**src/rtl/mioc_gate_sequencer_if.sv**
```systemverilog
// Observation stream from the gate sequencer: one {mismatch, pattern, z} record
// per handshake.
interface mioc_gate_sequencer_if;
  logic       obs_valid;
  logic       obs_ready;
  logic [5:0] obs_data;

  modport master (output obs_valid, output obs_data, input obs_ready);
  modport slave  (input obs_valid, input obs_data, output obs_ready);
endinterface

```
**src/rtl/mioc_gate_sequencer.sv**
```systemverilog
// Walks a 4-input MOS gate through all 16 input patterns and checks each
// settled output against a captured golden truth table.
module mioc_gate_sequencer #(
  parameter int SETTLE_CYCLES = 8
) (
  input  logic                         clk,
  input  logic                         rst,
  input  logic                         start,
  input  logic [15:0]                  golden,
  input  logic                         z_in,
  output logic [3:0]                   drv,
  output logic                         busy,
  output logic                         done,
  output logic                         pass,
  output logic [4:0]                   fail_count,
  output logic [15:0]                  fail_mask,
  mioc_gate_sequencer_if.master        obs
);

  typedef enum logic [1:0] {IDLE, SETTLE, EMIT, DONE} state_t;

  // Counter runs S-1 down to 0, so SETTLE spans exactly S cycles.
  localparam logic [7:0] CNT_LOAD = 8'(SETTLE_CYCLES - 1);

  state_t      state;
  logic [7:0]  cnt;
  logic [3:0]  pattern;
  logic [15:0] golden_q;
  logic        z_p0;
  logic        z_p1;

  // Synchronizer stage: z_in is asynchronous to clk
  always_ff @(posedge clk) begin
    if (rst) begin
      z_p0 <= 1'b0;
      z_p1 <= 1'b0;
    end else begin
      z_p0 <= z_in;
      z_p1 <= z_p0;
    end
  end

  always_ff @(posedge clk) begin
    golden_q <= golden_q;
    if (state == IDLE && start && !rst) begin
      golden_q <= golden;
    end
  end

  always_ff @(posedge clk) begin
    if (rst) begin
      state         <= IDLE;
      cnt           <= 8'd0;
      pattern       <= 4'd0;
      drv           <= 4'd0;
      busy          <= 1'b0;
      done          <= 1'b0;
      pass          <= 1'b0;
      fail_count    <= 5'd0;
      fail_mask     <= 16'd0;
      obs.obs_valid <= 1'b0;
      obs.obs_data  <= 6'd0;
    end else begin
      done <= 1'b0;
      case (state)
        IDLE: begin
          if (start) begin
            fail_count <= 5'd0;
            fail_mask  <= 16'd0;
            pass       <= 1'b0;
            pattern    <= 4'd0;
            drv        <= 4'd0;
            cnt        <= CNT_LOAD;
            busy       <= 1'b1;
            state      <= SETTLE;
          end
        end
        SETTLE: begin
          if (cnt == 8'd0) begin
            obs.obs_data  <= {z_p1 ^ golden_q[pattern], pattern, z_p1};
            obs.obs_valid <= 1'b1;
            state         <= EMIT;
          end else begin
            cnt <= cnt - 8'd1;
          end
        end
        EMIT: begin
          if (obs.obs_ready) begin
            obs.obs_valid <= 1'b0;
            if (obs.obs_data[5]) begin
              fail_count         <= fail_count + 5'd1;
              fail_mask[pattern] <= 1'b1;
            end
            if (pattern == 4'd15) begin
              // Fold in the final pattern's verdict so pass is valid alongside done.
              pass  <= (fail_count == 5'd0) && !obs.obs_data[5];
              done  <= 1'b1;
              drv   <= 4'd0;
              state <= DONE;
            end else begin
              pattern <= pattern + 4'd1;
              drv     <= pattern + 4'd1;
              cnt     <= CNT_LOAD;
              state   <= SETTLE;
            end
          end
        end
        DONE: begin
          busy  <= 1'b0;
          state <= IDLE;
        end
        default: state <= IDLE;
      endcase
    end
  end

endmodule

```
**src/flat_wrapper.sv**
```systemverilog
// flat-port wrapper written by rule: the top's interface ports become plain ports
module mioc_gate_sequencer_flat 
#(
  parameter int SETTLE_CYCLES = 8
)
  (clk, rst, start, golden, z_in, drv, busy, done, pass, fail_count, fail_mask, obs_obs_valid, obs_obs_data, obs_obs_ready);
  mioc_gate_sequencer_if obs_i ();
  input  logic clk;
  input  logic rst;
  input  logic start;
  input  logic [15:0] golden;
  input  logic z_in;
  output logic [3:0] drv;
  output logic busy;
  output logic done;
  output logic pass;
  output logic [4:0] fail_count;
  output logic [15:0] fail_mask;
  output wire logic [$bits(obs_i.obs_valid)-1:0] obs_obs_valid;
  output wire logic [$bits(obs_i.obs_data)-1:0] obs_obs_data;
  input wire logic [$bits(obs_i.obs_ready)-1:0] obs_obs_ready;
  assign obs_obs_valid = obs_i.obs_valid;
  assign obs_obs_data = obs_i.obs_data;
  assign obs_i.obs_ready = obs_obs_ready;
  mioc_gate_sequencer #(.SETTLE_CYCLES(SETTLE_CYCLES)) u_core (.clk(clk), .rst(rst), .start(start), .golden(golden), .z_in(z_in), .drv(drv), .busy(busy), .done(done), .pass(pass), .fail_count(fail_count), .fail_mask(fail_mask), .obs(obs_i));
endmodule
```
**config.mk**
```make
export PLATFORM = asap7
export DESIGN_NAME = mioc_gate_sequencer_flat
export DESIGN_NICKNAME = d
export VERILOG_FILES = /design/src/rtl/mioc_gate_sequencer_if.sv /design/src/rtl/mioc_gate_sequencer.sv /design/src/flat_wrapper.sv
export SDC_FILE = /design/constraint.sdc
export NUM_CORES = 1
export LEC_CHECK = 0
export BUFFER_PORTS_ARGS = -buffer_cell BUFx2_ASAP7_75t_R
export CAP_MARGIN = 5
export CORE_ASPECT_RATIO = 0.75
export CORE_MARGIN = 2
export CORE_UTILIZATION = 40
export CORNER = BC
export CTS_BUF_LIST = BUFx16f_ASAP7_75t_R
export DETAILED_ROUTE_END_ITERATION = 10
export PLACE_DENSITY_LB_ADDON = 0.12
export SYNTH_ARGS = -nofsm -noshare
export SYNTH_HDL_FRONTEND = slang
export SYNTH_SLANG_ARGS = --single-unit
```
**constraint.sdc**
```tcl
# times in ps, capacitances in fF
create_clock -name clk -period 440 [get_ports clk]
set_clock_uncertainty 15 [all_clocks]
set_input_delay 0 -clock clk [delete_from_list [all_inputs] [get_ports clk]]
set_output_delay 0 -clock clk [all_outputs]
set_load 2 [all_outputs]
```
**asap7_excerpts/config.mk**
```make
# Excerpt of asap7/config.mk
# The design's config.mk overrides what is set with ?=.
export DONT_USE_CELLS          = *x1p*_ASAP7* *xp*_ASAP7*
export DONT_USE_CELLS          += SDF* ICG*
export PLACE_DENSITY ?= 0.60
export MIN_ROUTING_LAYER       ?= M2
export MIN_CLK_ROUTING_LAYER   ?= M4
export MAX_ROUTING_LAYER       ?= M7
```
**asap7_excerpts/tech.lef**
```lef
# Excerpt of asap7/lef/asap7_tech_1x_201209.lef
LAYER M2
  TYPE ROUTING ;
  DIRECTION HORIZONTAL ;
  WIDTH 0.018 ;
  PITCH 0.045 0.036 ;
END M2
LAYER M3
  TYPE ROUTING ;
  DIRECTION VERTICAL ;
  PITCH 0.036 ;
  WIDTH 0.018 ;
END M3
LAYER M4
  TYPE ROUTING ;
  DIRECTION HORIZONTAL ;
  PITCH 0.048 ;
  WIDTH 0.024 ;
END M4
LAYER M5
  TYPE ROUTING ;
  DIRECTION VERTICAL ;
  PITCH 0.048 ;
  WIDTH 0.024 ;
END M5
LAYER M6
  TYPE ROUTING ;
  DIRECTION HORIZONTAL ;
  PITCH 0.064 ;
  WIDTH 0.032 ;
END M6
LAYER M7
  TYPE ROUTING ;
  DIRECTION VERTICAL ;
  PITCH 0.064 ;
  WIDTH 0.032 ;
  TYPE ROUTING ;
  DIRECTION VERTICAL ;
END M7
# Excerpt of asap7/lef/asap7sc7p5t_28_R_1x_220121a.lef
SITE asap7sc7p5t
  CLASS CORE ;
  SIZE 0.054 BY 0.270 ;
END asap7sc7p5t
```
**asap7_excerpts/setRC.tcl**
```tcl
# Excerpt of asap7/setRC.tcl
# Resistance in kohm and capacitance in fF, per um of wire. Final timing uses extracted values instead.
set_layer_rc -layer M2 -resistance 4.62311E-02 -capacitance 1.84542E-01
set_layer_rc -layer M3 -resistance 3.63251E-02 -capacitance 1.53955E-01
set_layer_rc -layer M4 -resistance 2.03083E-02 -capacitance 1.89434E-01
set_layer_rc -layer M5 -resistance 1.93005E-02 -capacitance 1.71593E-01
set_layer_rc -layer M6 -resistance 1.18619E-02 -capacitance 1.76146E-01
set_layer_rc -layer M7 -resistance 1.25311E-02 -capacitance 1.47030E-01
set_wire_rc -signal -resistance 3.23151E-02 -capacitance 1.73323E-01
set_wire_rc -clock -resistance 5.13971E-02 -capacitance 1.44549E-01
```
**asap7_excerpts/cells.lib**
```liberty
/* Excerpt of the cell library that the flow read, with its values unchanged. Cells: for some kinds
   of gate, the type with the most instances after synthesis of the first run. Some cells of the
   worst setup path after layout of the first run are included. Delay tables are given for some arcs
   of that path, cut to the rows and columns near its slews and loads. Where several tables fit an
   arc's edges, the slowest sets its delay; tables that set no delay on this path are left out.
   Units and nominal conditions, the same in each file, are given once. Other cells, attributes and
   tables are omitted. */
/* asap7/lib/NLDM/asap7sc7p5t_AO_RVT_FF_nldm_211120.lib.gz */
library (asap7sc7p5t_AO_RVT_FF_nldm_211120) {
  delay_model : table_lookup;
  capacitive_load_unit (1,ff);
  leakage_power_unit : "1pW";
  time_unit : "1ps";
  voltage_unit : "1V";
  input_threshold_pct_fall : 50;
  input_threshold_pct_rise : 50;
  nom_temperature : 0;
  nom_voltage : 0.77;
  output_threshold_pct_fall : 50;
  output_threshold_pct_rise : 50;
  slew_lower_threshold_pct_fall : 10;
  slew_lower_threshold_pct_rise : 10;
  slew_upper_threshold_pct_fall : 90;
  slew_upper_threshold_pct_rise : 90;
  operating_conditions (PVT_0P77V_0C) {
    process : 1;
    temperature : 0;
    voltage : 0.77;
  }
  lu_table_template (delay_template_7x7_x1) {
    variable_1 : input_net_transition;
    variable_2 : total_output_net_capacitance;
  }
  cell (AO21x1_ASAP7_75t_R) {
    area : 0.08748;
    leakage_power () {
      value : 82.0151;
    }
    pin (Y) {
      direction : output;
      function : "(A1 * A2) + (B)";
      timing () {
        related_pin : "B";
        timing_sense : positive_unate;
        timing_type : combinational;
        when : "(!A1 * A2)";
        cell_fall (delay_template_7x7_x1) {
          index_1 ("20, 40, 80");
          index_2 ("0.72, 1.44, 2.88");
          values ( \
            "18.1893, 20.3957, 24.1997", \
            "21.4145, 23.7052, 27.5874", \
            "26.231, 28.6314, 32.6428" \
          );
        }
      }
    }
    pin (A1) {
      direction : input;
      capacitance : 0.620008;
    }
    pin (A2) {
      direction : input;
      capacitance : 0.634173;
    }
    pin (B) {
      direction : input;
      capacitance : 0.634463;
    }
  }
}
/* asap7/lib/NLDM/asap7sc7p5t_INVBUF_RVT_FF_nldm_220122.lib.gz */
library (asap7sc7p5t_INVBUF_RVT_FF_nldm_211120) {
  cell (INVx1_ASAP7_75t_R) {
    area : 0.04374;
    leakage_power () {
      value : 32.6162;
    }
    pin (Y) {
      direction : output;
      function : "!A";
    }
    pin (A) {
      direction : input;
      capacitance : 0.683716;
    }
  }
}
/* asap7/lib/NLDM/asap7sc7p5t_SIMPLE_RVT_FF_nldm_211120.lib.gz */
library (asap7sc7p5t_SIMPLE_RVT_FF_nldm_250407) {
  lu_table_template (delay_template_7x7) {
    variable_1 : input_net_transition;
    variable_2 : total_output_net_capacitance;
  }
  cell (AND3x1_ASAP7_75t_R) {
    area : 0.08748;
    pin (Y) {
      direction : output;
      function : "(A * B * C)";
      timing () {
        related_pin : "C";
        timing_sense : positive_unate;
        timing_type : combinational;
        cell_rise (delay_template_7x7) {
          index_1 ("5, 10, 20");
          index_2 ("23.04, 46.08");
          values ( \
            "77.6336, 137.918", \
            "78.3154, 138.603", \
            "79.5548, 139.834" \
          );
        }
      }
    }
    pin (A) {
      direction : input;
      capacitance : 0.653322;
    }
    pin (B) {
      direction : input;
      capacitance : 0.612447;
    }
    pin (C) {
      direction : input;
      capacitance : 0.645417;
    }
  }
  cell (NOR2x1_ASAP7_75t_R) {
    area : 0.08748;
    cell_leakage_power : 45.8729;
    leakage_power () {
      value : 45.8729;
    }
    pin (Y) {
      direction : output;
      function : "(!A * !B)";
      timing () {
        related_pin : "B";
        timing_sense : negative_unate;
        timing_type : combinational;
        cell_fall (delay_template_7x7) {
          index_1 ("160, 320");
          index_2 ("0.72, 1.44, 2.88");
          values ( \
            "18.2503, 24.149, 33.5791", \
            "23.5388, 31.4111, 43.8414" \
          );
        }
      }
    }
    pin (A) {
      direction : input;
      capacitance : 1.08944;
    }
    pin (B) {
      direction : input;
      capacitance : 1.10419;
    }
  }
}
/* asap7/lib/NLDM/asap7sc7p5t_SEQ_RVT_FF_nldm_220123.lib */
library (asap7sc7p5t_SEQ_RVT_FF_nldm_220123) {
  lu_table_template (delay_template_7x7) {
    variable_1 : input_net_transition;
    variable_2 : total_output_net_capacitance;
  }
  cell (DFFHQNx1_ASAP7_75t_R) {
    area : 0.2916;
    leakage_power () {
      value : 150.698;
    }
    pin (QN) {
      direction : output;
      function : "IQN";
      timing () {
        related_pin : "CLK";
        timing_sense : non_unate;
        timing_type : rising_edge;
        cell_rise (delay_template_7x7) {
          index_1 ("5, 10");
          index_2 ("5.76, 11.52, 23.04");
          values ( \
            "51.6495, 67.6078, 98.0141", \
            "53.2093, 69.1807, 99.5755" \
          );
        }
      }
    }
    pin (CLK) {
      direction : input;
      capacitance : 0.52201;
    }
    pin (D) {
      direction : input;
      capacitance : 0.62135;
    }
    ff (IQN,IQNN) {
      clocked_on : "CLK";
      next_state : "!D";
    }
  }
}
```
# After elaboration in Yosys (flattened, before gate mapping)
# Cells that the tools add are included.
dict set report totals {
  regBits 67
  inputBits 21
  output_inout_bits 35
  elab_cells 96
}
dict set report classes {
  addsub 3
  order_cmp 2
  eq_ne 11
  n_mux 39
  bitwise_logic 4
  reduce_logical 23
}
# op count
set op_table {}
lappend op_table {{16-bit 2-to-1 mux} 3}
lappend op_table {{8-bit 2-to-1 mux} 4}
lappend op_table {{16-bit case mux with 2 select lines} 1}
lappend op_table {{8-bit case mux with 3 select lines} 1}
lappend op_table {{4-bit 2-to-1 mux} 5}
lappend op_table {{16-bit OR} 1}
lappend op_table {{4-bit case mux with 2 select lines} 2}
lappend op_table {{5-bit 2-to-1 mux} 3}
lappend op_table {{4-bit AND reduction} 3}
lappend op_table {{5-bit case mux with 2 select lines} 1}
lappend op_table {{1-bit 2-to-1 mux} 9}
lappend op_table {{3-bit AND reduction} 3}
lappend op_table {{8-bit zero test} 1}
lappend op_table {{2-bit 2-to-1 mux} 4}
lappend op_table {{2-bit inequality test (second input constant)} 4}
lappend op_table {{2-bit case mux with 4 select lines} 1}
lappend op_table {{8-bit by 1-bit subtractor with 8-bit output (second input constant)} 1}
lappend op_table {{2-bit by 1-bit inequality test with 1-bit output (second input constant)} 3}
lappend op_table {{1-bit case mux with 2 select lines} 3}
lappend op_table {{2-bit nonzero test} 3}
lappend op_table {{5-bit by 1-bit adder with 5-bit output (second input constant)} 1}
lappend op_table {{5-bit zero test} 1}
lappend op_table {{4-bit by 5-bit < comparator with 1-bit output (second input constant)} 1}
lappend op_table {{5-bit AND reduction} 1}
lappend op_table {{other kinds (15)} 22}

# Longest topological paths before layout
# Gate-level depths: netlist of the first run.
dict set report depth {
  word_depth 8
  depth_mapped 7
  mapped_depth_nobuf 5
}

# Worst setup path after synthesis of the first run
# Ideal clock, no wire load.
dict set report synth_timing {
  kind {register -> register}
  startpoint {reg u_core.state[1]}
  endpoint {reg u_core.fail_mask[12]}
  setup_ps 13.9
  arrival_time_ps 177.0
  required_time_ps 411.1
  path_slack_ps 234.1
  path_stages_with_launch 8
  n_path_buf 2
  period_less_slack_ps 205.9
  cell_sequence {DFFHQNx1 > NAND2x1 > OA31x2 > OR2x2 > BUFx2 > BUFx3 > OR4x1 > AOI21x1}
}
dict set report synth_via {
  elab_chain_len 3
  elab_cells_between_ends 8
  cone_classes {eq/ne (4); mux (1); reduce/logical (3)}
}
# element line_no
set synth_rtl {}
lappend synth_rtl {{start: declaration} mioc_gate_sequencer.sv:25} ;# state_t state;
lappend synth_rtl {{start signal: assignment} mioc_gate_sequencer.sv:52} ;# state <= IDLE;
lappend synth_rtl {{start signal: assignment} mioc_gate_sequencer.sv:75} ;# state <= SETTLE;
lappend synth_rtl {{start signal: assignment} mioc_gate_sequencer.sv:82} ;# state <= EMIT;
lappend synth_rtl {{2-bit == test or 2-bit zero test (tied branches)} mioc_gate_sequencer.sv:65} ;# case (state)
lappend synth_rtl {{2-bit by 1-bit inequality test with 1-bit output (no source line) (tied with other cells)} n/a}
lappend synth_rtl {{4-bit AND reduction (no source line)} n/a}
lappend synth_rtl {{end signal: assignment} mioc_gate_sequencer.sv:60} ;# fail_mask <= 16'd0;
lappend synth_rtl {{end signal: assignment} mioc_gate_sequencer.sv:69} ;# fail_mask <= 16'd0;
lappend synth_rtl {{end signal: indexed assignment} mioc_gate_sequencer.sv:92} ;# fail_mask[pattern] <= 1'b1;
lappend synth_rtl {{end: declaration} mioc_gate_sequencer.sv:16} ;# output logic [15:0] fail_mask,
# Several ways; a longest one is shown, not always the timed one.
# A chain may end at the register's enable or synchronous reset.

# Final worst setup path of the first run
dict set report layout_timing {
  startpoint {reg u_core.state[1]}
  endpoint {reg u_core.golden_q[2]}
}
dict set report layout_via {
  elab_chain_len 3
}
# element line_no
set layout_rtl {}
lappend layout_rtl {{2-bit zero test} mioc_gate_sequencer.sv:45} ;# if (state == IDLE && start && !rst) begin
lappend layout_rtl {{1-bit logical AND (2 in series)} mioc_gate_sequencer.sv:45}
lappend layout_rtl {{end signal: assignment} mioc_gate_sequencer.sv:44} ;# golden_q <= golden_q;
lappend layout_rtl {{end signal: assignment} mioc_gate_sequencer.sv:46} ;# golden_q <= golden;
lappend layout_rtl {{end: declaration} mioc_gate_sequencer.sv:28} ;# logic [15:0] golden_q;
# Every way passes these cells.

# The excerpt's cells in the synthesized netlist of the first run
# cell count area_um2
set synth_cell_usage {}
lappend synth_cell_usage {DFFHQNx1 67 19.537}
lappend synth_cell_usage {INVx1 57 2.493}
lappend synth_cell_usage {NOR2x1 29 2.537}
lappend synth_cell_usage {AO21x1 28 2.449}
lappend synth_cell_usage {AND3x1 7 0.612}
lappend synth_cell_usage {{types not in the excerpt (27)} 177 18.677}
lappend synth_cell_usage {total 365 46.306}

# Worst setup path after layout of the first run, arc by arc
# Loads are pin plus wire capacitance. Wire resistance can move a delay away from a plain table lookup.
dict set report layout_path_start {
  kind {register -> register}
  launch_clk_at_ps 36.7
}
# cell pins edges input_wire_delay_ps input_slew_ps load_cap_fF cell_delay_ps out_arrival_ps
set layout_arcs {}
lappend layout_arcs {DFFHQNx1 CLK->QN rise->rise 0.0 8.3 11.25 67.3 104.0}
lappend layout_arcs {AND2x2 A->Y rise->rise 1.2 76.1 2.26 24.4 129.5}
lappend layout_arcs {AND3x1 C->Y rise->rise 0.1 12.1 31.78 94.4 224.1}
lappend layout_arcs {NOR2x1 B->Y rise->fall 14.1 210.4 0.95 22.0 260.2}
lappend layout_arcs {AO21x1 B->Y fall->fall 0.1 31.8 0.63 19.8 280.1}
lappend layout_arcs {BUFx2 A->Y fall->fall 0.0 10.3 0.65 13.9 294.0}
dict set report layout_capture {
  arrival_time_ps 294.1
  required_time_ps 456.9
  path_slack_ps 162.8
}

==> qor.yml, run 1 <==
outcome: "completed"
rsz0062_at_grt: "no"
ios: 56
yosys_warnings: 1
routabilityCongestion: 0.535
final-max-slew-violation-count: 0
clockBufferDepth: 2
cts_sinks: 67
drc: 0
finalCritPeriodShare: 0.630
fin_setup_tns_ps: 0
syn_avg_cell_area_sq_um: 0.127
pwr_density_cell_nw_per_um2: 12400
synth_compound_area_frac: 0.231
stdcell_area_sq_um: 59.3
coreArea_sq_um: 110
finalHoldWorstSlack_ps: 2.11
synth_adder_area_share: 0
period_minus_slack_ps: 277
grt_usage: 0.0552
wl_um: 966
die_h_um: 13.3
fin_cells: 556
synthDistinctLibCells: 32
io_buffer_count: 55
dp_cells: 465
grt_pass1_wl_um: 1570
min_path_type: "in -> reg"
area_growth_pct: 28.1
die_w_um: 16.4
clkLatencyLatePin_ps: 37
cts_setup_buffers: 0
netlist_area_sq_um: 46.3
grt_overflow: 0
max_slew.worst_pin.slew_ps: 211
wl_per_cell_um: 1.74
cts_max_level: 3
drive_above_1_share: 0.439
antenna_left: 0
slew-limit-headroom: 0.341
drt_pass1_iterations: 3
yosys.area_share.simple: 0.240
arrival_ps: 294
start_util: 0.420
place_hpwl_um: 686
synth_xor_area_frac: 0.0139
viasPerCell: 6.17
dr_total_vias: 3431
fillers: 607
synthCells: 365
placed_area_sq_um: 50.5
critical_path_class: "reg -> reg"
crit_fanout: 32
clk_pin_slew_ps: 8
grt_max_degree: 33
die_area_sq_um: 219
syn-num-nets: 386
drtIter0Drc: 94
yosysSeqAreaShare: 0.422
power.leakage_nw: 36.9
finalSetupViolations: 0
ys_seq_elements: 67
crit_path_end_kind: "flip-flop"
hold_viol_final: 0
cts-root-buf: "BUFx16f"
start_kind: "flip-flop"
cap_violations: 0
power_uw: 737
cts_buffers: 9
worst_ep_required_time_ps: 457
cts-resized-gates: 0
ir_worst_vdd_v: 0.00359
diodes: 0
cts_tree: "built"
rows: 33
fmax_mhz: 3610
grt_pass1_vias: 3162
synth_comb_area_leader: "simple AND/OR/NAND/NOR gates"
nNetsFinal: 506
[metrics by stage]
stage                     worst slack, ps  utilization
after CTS                             168        0.538
final                                 163        0.538
after global placement                172        0.458
after floorplan                       234            -
after detailed placement              167        0.458
after global routing                  154        0.538
[cell usage in the layout, fill, tap and decap left out, drive strengths merged]
master,count
OR2,9
OA31,2
AND3,8
INV,65
OAI22,1
OA33,2
NAND2,25
OR5,2
NOR3,1
AND2,8
NOR2,29
AND5,3
XNOR2,4
OAI21,3
AND4,5
OR4,8
BUF,139
OA211,20
DFFHQN,67
AO21,28
OA21,17
OR3,19
AOI21,24
AOI211,1
[routing by layer]
metal | wire length, um | share of wire | GRT usage
M4 | 82 | 0.085 | 0.0274
M5 | 33 | 0.034 | 0.0184
M2 | 458 | 0.47 | 0.135
M6 | 0 | 0 | 0
M3 | 392 | 0.41 | 0.0913
M7 | 0 | 0 | 0
[state kept, by name (all words and copies together) (netlist names)]
signal	cells
u_core.busy	1
u_core.cnt	8
u_core.done	1
u_core.drv	4
u_core.fail_count	5
u_core.fail_mask	16
u_core.golden_q	16
u_core.obs.obs_data	6
u_core.obs.obs_valid	1
u_core.pass	1
u_core.pattern	4
u_core.state	2
u_core.z_p0	1
u_core.z_p1	1
[where the power goes]
group / switching [mW] / leakage (nW) / internal (mW)
sequential: 0.0218 / 10.9 / 0.268
clock: 0.108 / 3.20 / 0.191
combinational: 0.0660 / 22.9 / 0.0825
[final cells by class]
class,instances,area (sq um),area share
clock buffers,9,2.89,0.0487
clock inverters,7,0.437,0.00738
inverters,58,2.57,0.0433
multi-input cells,219,22.5,0.379
flip-flops and latches,67,19.5,0.329
well taps,66,1.92,0.0325
repair buffers,130,9.48,0.160
[final timing paths]
path,from,to,slack (ps),cells after the start
hold reg to reg,u_core.z_p0,u_core.z_p1,19,1
hold / removal,start,u_core.busy,2,6
setup reg to reg,u_core.state[1],u_core.golden_q[2],163,5
setup / recovery,u_core.state[1],u_core.golden_q[2],163,5
[worst max-delay path, stage by stage (launching register included)]
cell and delay (ps):
DFFHQNx1 67, AND2x2 24, AND3x1 94, NOR2x1 22, AO21x1 20, BUFx2 14
[cells by family after synthesis]
family | count (synthesis)
AOI/OAI and AO/OA | 98
xor gates and xnor gates | 4
buffers and inverters | 79
DFF | 67
and+or+nand+nor | 117
[cells in the mapped netlist]
| master | instances | area share |
|---|---|---|
| AND3x1 | 7 | 0.013 |
| NOR3x2 | 1 | 0.0063 |
| OA211x2 | 20 | 0.050 |
| DFFHQNx1 | 67 | 0.42 |
| BUFx2 | 17 | 0.027 |
| OR5x1 | 2 | 0.0050 |
| AND5x1 | 2 | 0.0050 |
| OR4x1 | 8 | 0.018 |
| AND5x2 | 1 | 0.0063 |
| OR3x2 | 1 | 0.0022 |
| OAI21x1 | 3 | 0.0076 |
| AND4x2 | 2 | 0.0050 |
| OAI22x1 | 1 | 0.0031 |
| OR2x2 | 9 | 0.017 |
| AOI21x1 | 24 | 0.060 |
| OA31x2 | 2 | 0.0094 |
| NOR2x1 | 29 | 0.055 |
| XNOR2x2 | 4 | 0.014 |
| INVx1 | 57 | 0.054 |
| NAND2x1 | 25 | 0.047 |
| AO21x1 | 28 | 0.053 |
| AND3x4 | 1 | 0.0044 |
| INVx3 | 1 | 0.0016 |
| AOI211x1 | 1 | 0.0038 |
| OA33x2 | 2 | 0.0063 |
| OR3x1 | 18 | 0.034 |
| AND2x2 | 8 | 0.015 |
| OA21x2 | 17 | 0.037 |
| BUFx6f | 2 | 0.0063 |
| BUFx4f | 1 | 0.0025 |
| AND4x1 | 3 | 0.0066 |
| BUFx3 | 1 | 0.0019 |
[repair_timing]
item,in CTS,in global routing
hold endpoints to repair,32,0
hold buffers,75,0
endpoints found under the setup margin,0,0
(Power assumes the default switching activity.)
==> run 2: changes to the inputs <==
- clock period: 440 -> 260 ps (I/O delays scaled with it)
==> qor.yml, run 2 (synthesis results as in run 1) <==
die_area_sq_um: 219  # unchanged
viasPerCell: 6.15  # -0.35%
critical_path_class: "reg -> reg"
cts_max_level: 3  # unchanged
clockBufferDepth: 2  # unchanged
ios: 56  # unchanged
die_w_um: 16.4  # unchanged
fmax_mhz: 4500  # +25%
drt_pass1_iterations: 3  # unchanged
finalHoldWorstSlack_ps: 5.04  # +2.93 ps
max_slew.worst_pin.slew_ps: 77.8  # -133 ps
dpl_worst_slack_ps: 41.6  # -126 ps
power.leakage_nw: 38.0  # +2.8%
final_cell_mix: "BUFx2, DFFHQNx1, INVx1, NOR2x1, AO21x1"
cp_num_buf_inv: 0  # -1
hold_depth: 6  # unchanged
path_cells: "NAND2x1 > OA31x2 > OR2x2 > OR4x1 > AOI21x1"
wl_per_cell_um: 1.77  # +1.7%
pwr_density_cell_nw_per_um2: 20600  # +66%
max_stage_delay_ps: 68  # -26 ps
worst_r2r_path_depth: 5  # unchanged
rows: 33  # unchanged
io_buffer_count: 55  # unchanged
finalSetupViolations: 0  # unchanged
crit_path_end_kind: "flip-flop"
cts_sinks: 67  # unchanged
arrival_ps: 231  # -63 ps
area_growth_pct: 29.6
path_delay_family: "simple AND/OR/NAND/NOR gates"
dr_total_vias: 3462  # +0.90%
start_util: 0.420  # unchanged
fillers: 621  # +2.3%
top_regs: "u_core.fail_mask: 16 flops, u_core.golden_q: 16 flops, u_core.cnt: 8 flops"
clkLatencyLatePin_ps: 38  # about the same
slew-limit-headroom: 0.757  # +0.416
drc: 0  # unchanged
cts_setup_buffers: 0  # unchanged
crit_fanout: 18  # -44%
outcome: "completed"
drtIter0Drc: 106  # +13%
wl_um: 995  # +3.0%
grt_pass1_vias: 3253  # +2.9%
layout_setup_ws_ps: 37.9  # -125 ps
finalCritPeriodShare: 0.854  # +0.224
drive_above_1_share: 0.443  # +0.00388
hold_viol_final: 0  # unchanged
start_kind: "flip-flop"
grt_usage: 0.0571  # +0.00192
clk_pin_slew_ps: 8  # about the same
fin_setup_tns_ps: 0  # unchanged
cp.depth: 5  # unchanged
grt_pass1_wl_um: 1620  # +3.0%
grt_max_degree: 33  # unchanged
cts-root-buf: "BUFx16f"
cts_buffers: 9  # unchanged
cap_violations: 0  # unchanged
cp_slowest_cell: "DFFHQNx1"
final-max-slew-violation-count: 0  # unchanged
cts_tree: "built"
ir_worst_vdd_v: 0.00589  # +64%
grt_overflow: 0  # unchanged
worst_ep_required_time_ps: 269  # -188 ps
antenna_left: 0  # unchanged
coreArea_sq_um: 110  # unchanged
rsz0062_at_grt: "no"
routabilityCongestion: 0.521  # -2.7%
period_minus_slack_ps: 222  # -55.0 ps
die_h_um: 13.3  # unchanged
diodes: 0  # unchanged
nNetsFinal: 514  # +1.6%
min_path_type: "in -> reg"
final_common_cell: "BUFx2"
place_hpwl_um: 693  # +0.95%
run 2: cell types whose count changed in the layout (fill, tap and decap cells not counted):
| cell | previous run | this run |
|---|---|---|
| BUFx3 | 0 | 7 |
| BUFx6f | 0 | 2 |
| INVx1 | 57 | 59 |
| INVx3 | 3 | 1 |
| BUFx2 | 130 | 129 |
| INVx2 | 5 | 4 |
run 2: report_power, final:
part | leakage [nW] | internal [mW] | switching (mW)
registers | 10.9 | 0.454 | 0.0322
logic | 24.0 | 0.143 | 0.118
clock network | 3.10 | 0.319 | 0.170
run 2: final timing paths:
path                        start                   end  slack [ps]
setup / recovery  u_core.state[1]  u_core.fail_mask[12]          38
hold / removal      obs_obs_ready     u_core.pattern[2]           5
setup reg to reg  u_core.state[1]  u_core.fail_mask[12]          38
hold reg to reg       u_core.z_p0           u_core.z_p1          19
run 2: repair_timing:
item | 4_1_cts | 5_1_grt
endpoints found under the setup margin | 0 | 0
hold buffers | 74 | 0
resized for setup | 0 | 0
hold endpoints to repair | 32 | 0
run 2: layout make-up:
cell class                 count  area [sq um]  area share
multi-input combinational    219          22.5       0.374
sequential                    67          19.5       0.326
timing repair buffer         138          10.3       0.172
clock buffer                   9          2.89      0.0481
inverter                      58          2.57      0.0428
tap                           66          1.92      0.0321
clock inverter                 6         0.321     0.00534
run 2: routing by layer:
metal  vias up  track usage  routed length, um
M3         130       0.0972                425
M7           -            0                  0
M4          29       0.0263                 78
M1        1470            -                  -
M2        1833        0.140                458
M6           0            0                  0
M5           0       0.0177                 32
run 2: metrics by stage:
stage	utilization	total power [mW]	instances	instance area, sq um
2_1_floorplan	-	0.685	365	46.3
3_3_place_gp	0.467	0.713	474	51.4
3_5_place_dp	0.467	0.713	474	51.4
4_1_cts	0.545	1.24	563	60.0
5_1_grt	0.545	1.27	563	60.0
6_report	0.545	1.24	563	60.0
run 2: worst register-to-register path: stages, from the launching register on:
cell and delay [ps]:
DFFHQNx1 68, NAND2x1 18, OA31x2 29, OR2x2 35
OR4x1 36, AOI21x1 9
